--- config.mk ---
export PLATFORM = asap7
export DESIGN_NAME = keypad_scanner
export DESIGN_NICKNAME = d
export VERILOG_FILES = /design/src/rtl/keypad_scanner.sv
export SDC_FILE = /design/constraint.sdc
export NUM_CORES = 1
export LEC_CHECK = 0
export BUFFER_PORTS_ARGS = -buffer_cell BUFx4_ASAP7_75t_R
export CORE_MARGIN = 1
export CORE_UTILIZATION = 40
export CORNER = TC
export CTS_CLUSTER_DIAMETER = 15
export DETAILED_ROUTE_END_ITERATION = 12
export GPL_TIMING_DRIVEN = 0
export MAX_ROUTING_LAYER = M5
export PLACE_DENSITY = 0.56
export SLEW_MARGIN = 30
export SYNTH_ARGS = -nofsm -noshare
export SYNTH_HDL_FRONTEND = slang
export SYNTH_SLANG_ARGS = --single-unit
--- constraint.sdc ---
# times in ps, capacitances in fF
create_clock -name clk -period 600 [get_ports clk]
set_clock_uncertainty 20 [all_clocks]
set_input_delay 60 -clock clk [delete_from_list [all_inputs] [get_ports clk]]
set_output_delay 60 -clock clk [all_outputs]
set_load 10 [all_outputs]
--- src/rtl/keypad_scanner.sv ---
// keypad_scanner: 4x4 matrix keypad scanner with frame-based debounce and multi-key detection.
// Ports:
//   clk        system clock, rising edge
//   rst_n      asynchronous active-low reset
//   row        row sense lines, active-low, asynchronous to clk
//   col_sel    column drive, active-low one-hot
//   key_code   last accepted key {col_idx, row_idx}
//   key_valid  one-cycle pulse on key acceptance
//   key_held   high while the accepted key stays pressed
//   multi_key  one-cycle pulse for each frame with two or more pressed keys
module keypad_scanner #(
    parameter int SCAN_DIV        = 100000,
    parameter int DEBOUNCE_FRAMES = 4
) (
    input  logic       clk,
    input  logic       rst_n,
    input  logic [3:0] row,
    output logic [3:0] col_sel,
    output logic [3:0] key_code,
    output logic       key_valid,
    output logic       key_held,
    output logic       multi_key
);
    localparam int DW = $clog2(SCAN_DIV);
    localparam logic [3:0] DF = 4'(DEBOUNCE_FRAMES);
    typedef enum logic [1:0] {IDLE, DEBOUNCE, HELD, RELEASE} state_t;
    logic [3:0] row_m_q, row_s_q;
    logic [DW-1:0] dwell_q, dwell_d;
    logic [1:0] col_q, col_d;
    logic [1:0] cnt_q, cnt_d, cnt_new;
    logic [3:0] fkey_q, fkey_d, key_new;
    state_t state_q, state_d;
    logic [3:0] cand_q, cand_d, stable_q, stable_d, rel_q, rel_d;
    logic [3:0] key_code_q, key_code_d;
    logic key_valid_q, key_valid_d, key_held_q, key_held_d, multi_q, multi_d;
    logic sample, frame_end, single, multi;
    logic [3:0] pressed, stable_inc, rel_inc;
    logic [2:0] n_col, cnt_sum;
    logic [1:0] r_idx;
    assign sample    = dwell_q == DW'(SCAN_DIV - 1);
    assign frame_end = sample && col_q == 2'd3;
    assign pressed   = ~row_s_q;
    assign n_col     = 3'(pressed[0]) + 3'(pressed[1]) + 3'(pressed[2]) + 3'(pressed[3]);
    assign r_idx     = pressed[0] ? 2'd0 : pressed[1] ? 2'd1 : pressed[2] ? 2'd2 : 2'd3;
    // Running per-frame count including the column being sampled now, saturated at 2.
    assign cnt_sum   = {1'b0, cnt_q} + (n_col > 3'd2 ? 3'd2 : n_col);
    assign cnt_new   = cnt_sum >= 3'd2 ? 2'd2 : cnt_sum[1:0];
    assign key_new   = (cnt_q == 2'd0 && n_col != 3'd0) ? {col_q, r_idx} : fkey_q;
    assign single    = cnt_new == 2'd1;
    assign multi     = cnt_new == 2'd2;
    assign stable_inc = (single && key_new == cand_q) ? stable_q + 4'd1 : 4'd1;
    assign rel_inc   = rel_q + 4'd1;
    assign col_sel   = ~(4'b0001 << col_q);
    assign key_code  = key_code_q;
    assign key_valid = key_valid_q;
    assign key_held  = key_held_q;
    assign multi_key = multi_q;
    always_comb begin
        dwell_d = sample ? '0 : dwell_q + DW'(1);
        col_d   = sample ? col_q + 2'd1 : col_q;
        cnt_d   = sample ? (frame_end ? 2'd0 : cnt_new) : cnt_q;
        fkey_d  = sample ? (frame_end ? 4'd0 : key_new) : fkey_q;
    end
    always_comb begin
        state_d     = state_q;
        cand_d      = cand_q;
        stable_d    = stable_q;
        rel_d       = rel_q;
        key_code_d  = key_code_q;
        key_held_d  = key_held_q;
        key_valid_d = 1'b0;
        multi_d     = frame_end && multi;
        if (frame_end) begin
            case (state_q)
                IDLE: if (single) begin
                    cand_d   = key_new;
                    stable_d = 4'd1;
                    state_d  = DEBOUNCE;
                    if (DF == 4'd1) begin
                        key_code_d  = key_new;
                        key_valid_d = 1'b1;
                        key_held_d  = 1'b1;
                        stable_d    = 4'd0;
                        state_d     = HELD;
                    end
                end
                DEBOUNCE: if (!single) begin
                    stable_d = 4'd0;
                    state_d  = IDLE;
                end else begin
                    cand_d   = key_new;
                    stable_d = stable_inc;
                    if (stable_inc == DF) begin
                        key_code_d  = key_new;
                        key_valid_d = 1'b1;
                        key_held_d  = 1'b1;
                        stable_d    = 4'd0;
                        state_d     = HELD;
                    end
                end
                HELD: if (!(single && key_new == key_code_q)) begin
                    rel_d   = 4'd1;
                    state_d = RELEASE;
                    if (DF == 4'd1) begin
                        rel_d      = 4'd0;
                        key_held_d = 1'b0;
                        state_d    = IDLE;
                    end
                end
                RELEASE: if (single && key_new == key_code_q) begin
                    rel_d   = 4'd0;
                    state_d = HELD;
                end else begin
                    rel_d = rel_inc;
                    if (rel_inc == DF) begin
                        rel_d      = 4'd0;
                        key_held_d = 1'b0;
                        state_d    = IDLE;
                    end
                end
                default: state_d = IDLE;
            endcase
        end
    end
    always_ff @(posedge clk or negedge rst_n) begin
        if (!rst_n) begin
            row_m_q     <= 4'hF;
            row_s_q     <= 4'hF;
            dwell_q     <= '0;
            col_q       <= 2'd0;
            cnt_q       <= 2'd0;
            fkey_q      <= 4'd0;
            state_q     <= IDLE;
            cand_q      <= 4'd0;
            stable_q    <= 4'd0;
            rel_q       <= 4'd0;
            key_code_q  <= 4'd0;
            key_valid_q <= 1'b0;
            key_held_q  <= 1'b0;
            multi_q     <= 1'b0;
        end else begin
            row_m_q     <= row;
            row_s_q     <= row_m_q;
            dwell_q     <= dwell_d;
            col_q       <= col_d;
            cnt_q       <= cnt_d;
            fkey_q      <= fkey_d;
            state_q     <= state_d;
            cand_q      <= cand_d;
            stable_q    <= stable_d;
            rel_q       <= rel_d;
            key_code_q  <= key_code_d;
            key_valid_q <= key_valid_d;
            key_held_q  <= key_held_d;
            multi_q     <= multi_d;
        end
    end
endmodule

==> impl_metrics.ini, run 1 <==
[pwr]
leakagePower_nw = 42.1
total_power_mw = 0.149
power-per-cell-area_nw_per_um2 = 2750
vdd_drop_max_uv = 972

[drt]
route.layer.m2.wl_um = 353
ant_nets = 0
drc = 0
wl_m4_um = 47
vias = 3097
post_drt_wl_per_cell_um = 1.71
routed_wl_um = 829
avgViaCountPerCell = 6.40
dr.pass1.iters = 2
drtIter0Drc = 42
wl_m3_um = 412

[timing]
setup_tns_ps = 0
tightestPinTransition_ps = 150
setup_viol = 0
finalHoldViolCount = 0
max-slew-margin-rel_pct = 53.1
report.final.slew_viol_count = 0
max_freq_ghz = 1.81
layout_min_cycle_time_ps = 552
fin_crit_sh_pct = 91.9
rsz0062_at_grt = no

[placed_design]
io_buffers = 16
dp_hpwl_um = 611
gp_congestion = 0.619

[synthesis]
synth_top_cell_by_area = DFFASRHQNx1
syn-cell-area_sq_um = 46.5
synth_top_area_share_pct = 44.1
yosys_warnings = 1
synth_cell_types = 36
yosysSeqAreaShare_pct = 44.1
synth_cells = 321
synth.area.top_cells = DFFASRHQNx1, AO21x1, OA21x2
ys_ff_latch = 54
syn_avg_cell_area_sq_um = 0.145
synth_ff_type = DFFASRHQNx1
synth_async_sr_flop_share_pct = 100

[job]
drv_cap = 0

[cts]
cts_buffers = 5
cts-resized-gates = 0
cts_root_buf = BUFx4
clock-sinks = 54
cts_tree = done
path_clk_slew_ps = 28
cts_buffer_depth = 2
post-cts-setup-buffers = 0
holdBufCountCts = 4
worstSkewPairLatency_ps = 59
htree_levels = 2

[global_routing]
track_usage_pct = 8.39
grt_overflow_total = 0
grt_pass1_wl_um = 1380
grt_pass1_vias = 2912
grt_max_degree = 55

[final_layout]
fillCellCount = 602
area_growth_pct = 16.7
ff_latch_area_sq_um = 20.5
utilization_pct = 47.9
multi_input_area_sq_um = 23.2
layout-drive-gt1-share_pct = 28.3
nets = 412
antenna_cells = 0

[worst_setup_path]
reg2reg_slack_ps = 48
required_ps = 624
path_class = reg -> reg
worstPathArrival_ps = 575
cp_max_fo = 7
startpoint_type = register
crit_path_end_kind = register
reg2reg_from = row_s_q[0]
r2r_cells = 9
worst_r2r_endpoint = rel_q[2]

[die]
core_sq_um = 113
placementRows = 39
die_area_sq_um = 163
initial_core_util_pct = 41.1
die_h_um = 12.8
ioPinCount = 17
fp.dieW_um = 12.8

[outcome]
status = finished, final reports clean

[worst_hold_path]
hp-class = in -> async
where the power goes:
| part | total (mW) | leakage, nW | switching [mW] | internal [mW] |
|---|---|---|---|---|
| Sequential | 0.0638 | 8.10 | 0.000391 | 0.0634 |
| Clock | 0.0625 | 1.21 | 0.0331 | 0.0294 |
| Combinational | 0.0228 | 32.8 | 0.0145 | 0.00828 |
cell type report:
class                      count  area share [%]
multi-input combinational    212            42.7
sequential                    54            37.8
tie                           54            4.36
tap                           78            4.19
timing repair buffer          24            4.09
inverter                      43            3.47
clock buffer                   8            1.77
buffer                        11            1.64
how the worst max path moves through the flow:
stage | startpoint | to | slack (ps) | cells after the start
3_3_place_gp | row_s_q[0] | rel_q[3] | 53 | 10
6_report | row_s_q[0] | rel_q[2] | 48 | 9
5_1_grt | row_s_q[0] | rel_q[2] | 12 | 9
4_1_cts | row_s_q[0] | rel_q[2] | 42 | 9
2_1_floorplan | row_s_q[0] | state_q[1] | 87 | 10
3_5_place_dp | row_s_q[0] | rel_q[2] | 47 | 9
cells by family (layout without fill, tap and decap cells):
| logic type | after synthesis | after routing | synth area share [%] |
|---|---|---|---|
| xor gates and xnor gates | 15 | 15 | 5.24 |
| AOI/OAI and AO/OA | 79 | 79 | 20.0 |
| DFF | 54 | 54 | 44.1 |
| other | 1 | 54 | 0.0942 |
| and+or+nand+nor | 116 | 116 | 23.9 |
| buffers and inverters | 54 | 86 | 5.96 |
| adders and majority gates | 2 | 2 | 0.722 |
routing by layer:
layer	share of wire (%)	GRT usage (%)	vias up
M6	0	-	0
M1	-	-	1214
M2	43	15.1	1754
M4	5.7	1.60	17
M5	1.9	1.53	0
M3	50	13.2	112
M7	0	-	-
registers in the layout, summed over array words and instances, names as in the netlist, 4 cells and up:
signal    count
key_code      4
fkey_q        4
rel_q         4
dwell_q      17
stable_q      4
row_s_q       4
cand_q        4
row_m_q       4
through the flow:
step	area, sq um	hold WS [ps]	std cells	worst slack [ps]
2_1_floorplan	48.8	13.3	374	87.1
3_3_place_gp	52.7	26.9	468	53.0
3_5_place_dp	52.7	27.2	468	46.7
4_1_cts	53.9	0.0444	480	41.7
5_1_grt	54.2	5.67	484	11.6
6_report	54.2	0.990	484	48.3
cell usage after synthesis (all sizes together), types with 4 or more instances:
cell / number
DFFASRHQN: 54
INV: 43
AO21: 30
OA21: 20
AND3: 19
NAND2: 16
NOR2: 16
AND2: 15
OR3: 15
BUF: 11
AND4: 10
XNOR2: 8
AND5: 7
OR2: 7
XOR2: 7
AO31: 5
AOI21: 5
OAI21: 5
OR4: 5
AO211: 4
OA211: 4
placed cells by master, fill, tap and decap left out, drive strengths merged, types with 8 or more instances in the layout:
cell | synthesis | final
TIEHI | 1 | 54
AND3 | 19 | 19
OA21 | 20 | 20
AND4 | 10 | 10
INV | 43 | 43
DFFASRHQN | 54 | 54
AND2 | 15 | 15
XNOR2 | 8 | 8
NOR2 | 16 | 16
OR3 | 15 | 15
AO21 | 30 | 30
BUF | 11 | 43
NAND2 | 16 | 16
worst max-delay path: stages, from the launching register on:
cell	delay [ps]
DFFASRHQNx1	77
INVx1	27
FAx1	123
NOR3x1	62
OA21x2	43
AO211x2	26
AOI221x1	49
NAND2x1	52
AND4x1	40
AO21x1	17
Power figures use the tool's default switching activity.
==> run 2: changes to the inputs <==
Settings changed: BUFFER_PORTS_ARGS -buffer_cell BUFx4_ASAP7_75t_R to unset, CAP_MARGIN set to 25, DONT_BUFFER_PORTS set to 1, PLACE_DENSITY 0.56 to 0.55.
==> run 2 against run 1 <==
Global-route usage is 0.27 points lower. Maximum frequency down 1.4%. Flip-flop and latch count unchanged. Total power down 4.8%. Cell count is 2.3% lower. Count of clock-buffer cells in the layout fell by 3. Sequential share of layout area rose by 1.0 points. First-iteration DRC count shrank 4.8%. Register-to-register slack got worse by 8 ps. Hold slack better by 0.94 ps. Sequential power about the same. Critical path type unchanged. Critical endpoint unchanged.
==> impl_metrics.ini, run 2 (synthesis results as in run 1) <==
[worst_setup_path]
crit_path_end_kind = register
worstPathArrival_ps = 584
cp_max_fo = 7
startpoint_type = register
cp_slowest_cell = FAx1
path_class = reg -> reg
required_ps = 624
reg2reg_slack_ps = 41
r2r_cells = 9
critPathMaxStageDelay_ps = 124
crit_chain = INVx1 -> FAx1 -> NOR3x1 -> OA21x2 -> AO211x2 -> AOI221x1 -> NAND2x1 -> AND4x1 -> AO21x1
crit_start = row_s_q[0]
endpoint = rel_q[2]
reg2reg_from = row_s_q[0]
worst_r2r_endpoint = rel_q[2]

[die]
die_h_um = 12.8
ioPinCount = 17
placementRows = 39
die_area_sq_um = 163
fp.dieW_um = 12.8
initial_core_util_pct = 41.1
core_sq_um = 113

[cts]
path_clk_slew_ps = 32
cts_root_buf = BUFx4
cts-resized-gates = 0
cts_buffers = 5
cts_tree = done
worstSkewPairLatency_ps = 61
cts_buffer_depth = 2
clock-sinks = 54
htree_levels = 2

[global_routing]
track_usage_pct = 8.12
grt_pass1_wl_um = 1330
grt_max_degree = 55
grt_overflow_total = 0
grt_pass1_vias = 2812

[drt]
drc = 0
vias = 3077
drtIter0Drc = 40
routed_wl_um = 810
post_drt_wl_per_cell_um = 1.71
ant_nets = 0
avgViaCountPerCell = 6.51
dr.pass1.iters = 2

[job]
drv_cap = 0

[timing]
layout_min_cycle_time_ps = 559
setup_viol = 0
fin_crit_sh_pct = 93.2
max_freq_ghz = 1.79
setup_tns_ps = 0
tightestPinTransition_ps = 170
report.final.slew_viol_count = 0
max-slew-margin-rel_pct = 46.9
finalHoldViolCount = 0
rsz0062_at_grt = no
holdWs_ps = 1.93

[final_layout]
fin_area_sq_um = 52.8
antenna_cells = 0
largest_reg_flops = 17
fillCellCount = 582
regMostFlops = dwell_q
layout-drive-gt1-share_pct = 26.3
layout_common_cells = DFFASRHQNx1, TIEHIx1, INVx1, AO21x1, BUFx2
nets = 401
area_growth_pct = 13.7

[placed_design]
placed_area_sq_um = 51.0
dp_hpwl_um = 603
gp_congestion = 0.630
io_buffers = 0

[pwr]
vdd_drop_max_uv = 1220
power-per-cell-area_nw_per_um2 = 2690
leakagePower_nw = 39.1

[outcome]
status = finished, final reports clean

[worst_hold_path]
hp-class = in -> async
==> run 2: cell types whose count changed in the layout (fill, tap and decap cells not counted), sizes merged <==
cell and delta:
INV +3, BUF -14
==> run 2: what timing repair did <==
action                                  CTS  global route
setup buffers                             0             0
endpoints found under the setup margin    0             0
hold buffers                             13             0
endpoints found under the hold margin    58             0
==> run 2: metrics by stage <==
step / setup slack [ps] / std cells / power [mW] / util, %
floorplan: 87.1 / 374 / 0.0832 / -
global placement: 50.0 / 452 / 0.0848 / 45.1
detailed placement: 47.7 / 452 / 0.0849 / 45.1
CTS: 41.7 / 473 / 0.144 / 46.7
global route: 17.9 / 473 / 0.148 / 46.7
finish: 40.5 / 473 / 0.142 / 46.7
==> run 2: worst max-delay path, delay by kind of cell, from the launching register on <==
family | cells | cell delay (ps)
flip-flops | 1 | 79
adder cells (fa/ha/maj) | 1 | 124
buffers and inverters | 1 | 28
AND/OR/NAND/NOR | 3 | 155
AO/OA/AOI/OAI | 4 | 136
==> run 2: power breakdown <==
| group | switching, mW | leakage (nW) | internal (mW) | total (mW) |
|---|---|---|---|---|
| combinational | 0.0146 | 30.0 | 0.00800 | 0.0226 |
| clock | 0.0373 | 0.981 | 0.0184 | 0.0557 |
| sequential | 0.000394 | 8.10 | 0.0633 | 0.0637 |
==> run 2: how the worst min path moves through the flow <==
stage	from	endpoint	cells past startpoint
6_report	rst_n	col_q[1]	1
5_1_grt	row[3]	row_m_q[3]	3
4_1_cts	row[2]	row_m_q[2]	3
3_3_place_gp	rst_n	row_m_q[1]	0
2_1_floorplan	rst_n	row_m_q[0]	0
3_5_place_dp	rst_n	row_m_q[1]	0
==> run 2: layout make-up <==
class	count	area, sq um	share of cell area [%]
clock buffers	5	0.510	0.966
plain buffers	11	0.889	1.68
clock inverters	3	0.306	0.580
well taps	78	2.27	4.31
tie cells	54	2.36	4.47
repair buffers	13	0.962	1.82
inverters	43	1.88	3.56
flip-flops and latches	54	20.5	38.8
multi-input cells	212	23.2	43.9
==> run 2: metal layers <==
layer	global-route usage (%)	wire length (um)	part of all wire, %
M4	1.41	43	5.3
M6	-	0	0
M2	15.3	361	45
M3	12.3	388	48
M7	-	0	0
M5	1.50	17	2.1
==> run 3: changes to the inputs <==
Settings changed: CORE_MARGIN 1 to 2.5, REMOVE_ABC_BUFFERS set to 1.
==> run 3 against run 2 <==
Cell count decreased by 1.7%. Combinational power is 3% lower. Total power grew 2.4%. Hold slack improved by 4.6 ps. Count of clock-buffer cells in the layout did not move. Register-to-register slack got worse by 8 ps. Critical endpoint is now rel_q[3]. Largest cell class unchanged.
==> impl_metrics.ini, run 3 (synthesis results as in run 1) <==
[die]
placementRows = 39
die_area_sq_um = 249
fp.dieW_um = 15.8
core_sq_um = 113
ioPinCount = 17
die_h_um = 15.8
initial_core_util_pct = 41.3

[global_routing]
grt_pass1_wl_um = 1420
track_usage_pct = 5.67
grt_pass1_vias = 2864
grt_max_degree = 52
grt_overflow_total = 0

[timing]
rsz0062_at_grt = no
layout_min_cycle_time_ps = 568
setup_viol = 0
setup_ws_ps = 32.2
max-slew-margin-rel_pct = 36.6
max_freq_ghz = 1.76
setup_tns_ps = 0
report.final.slew_viol_count = 0
finalHoldViolCount = 0
tightestPinTransition_ps = 203
fin_crit_sh_pct = 94.6

[worst_hold_path]
hp-class = in -> reg
min-delay-start = row[1]

[drt]
avgViaCountPerCell = 6.63
wl_m4_um = 64
route.layer.m2.wl_um = 356
routed_wl_um = 870
drtIter0Drc = 49
vias = 3081
ant_nets = 0
highest_layer = M5
post_drt_wl_per_cell_um = 1.87
dr.pass1.iters = 2
wl_m3_um = 431
drc = 0

[worst_setup_path]
required_ps = 639
crit_path_end_kind = register
worstPathArrival_ps = 607
cp_max_fo = 8
reg2reg_slack_ps = 32
path_class = reg -> reg
startpoint_type = register
reg2reg_from = row_s_q[0]
crit_start = row_s_q[0]

[placed_design]
io_buffers = 0
dp_cells = 441
dp_slack_ps = 34.2
gp_congestion = 0.574
dp_hpwl_um = 630

[cts]
cts_buffer_depth = 2
worstSkewPairLatency_ps = 62
cts_tree = done
htree_levels = 2
path_clk_slew_ps = 33
cts_buffers = 5
post-cts-setup-buffers = 0
cts_root_buf = BUFx4
holdBufCountCts = 16
clock-sinks = 54

[final_layout]
area_growth_pct = 13.0
largest_reg_flops = 17
layout_common_cells = DFFASRHQNx1, TIEHIx1, INVx1, AO21x1, OA21x2
nets = 393
multi_input_area_sq_um = 23.2
layout.cells.non_filler = 465
fillCellCount = 589
layout-drive-gt1-share_pct = 24.8
regMostFlops = dwell_q
ff_latch_area_sq_um = 20.5
antenna_cells = 0

[pwr]
total_power_mw = 0.145
vdd_drop_max_uv = 1150
power-per-cell-area_nw_per_um2 = 2770
leakagePower_nw = 38.0

[job]
drv_cap = 0

[outcome]
status = finished, final reports clean
==> run 3: cell count changes in the layout (fill, tap and decap cells not counted), sizes merged <==
cell,before,now
BUF,29,21
CKINVDC,0,1
INV,46,45
==> run 3: cell type report <==
class | instances | share of cell area, %
inverters | 43 | 3.58
clock inverters | 3 | 1.08
tie cells | 54 | 4.50
clock buffers | 5 | 0.972
flip-flops and latches | 54 | 39.0
repair buffers | 16 | 2.42
multi-input cells | 212 | 44.1
well taps | 78 | 4.33
==> run 3: worst max-delay path, stage by stage (launching register included) <==
cell	delay, ps
DFFASRHQNx1	77
INVx1	26
FAx1	125
OR3x1	77
AND2x2	42
AO211x2	26
AOI221x1	52
NAND2x1	40
OA211x2	52
AO21x1	22
==> run 3: path summary, 6_finish.rpt <==
path / cells after the start / end
min reg2reg: 1 / row_s_q[3]
min in group asynchronous: 3 / stable_q[0]
max reg2reg: 9 / rel_q[3]
min: 3 / row_m_q[1]
max: 9 / rel_q[3]
max in group asynchronous: 4 / stable_q[2]
==> run 3: per-layer routing <==
metal	vias to the layer above	track usage [%]
M3	105	8.71
M6	0	-
M1	1177	-
M5	0	1.11
M7	-	-
M2	1786	9.77
M4	13	1.58
==> run 3: power breakdown <==
part	internal [mW]	switching, mW	total (mW)
combinational	0.00766	0.0143	0.0220
sequential	0.0633	0.000611	0.0639
clock	0.0192	0.0403	0.0595
total	0.0901	0.0552	0.145
==> run 3: metrics by stage <==
step	util [%]	hold WS, ps	cell area [sq um]
floorplan	-	13.3	47.9
global placement	44.5	21.2	50.2
detailed placement	44.5	21.3	50.2
CTS	46.6	4.32	52.5
global route	46.6	2.93	52.5
finish	46.6	6.56	52.5
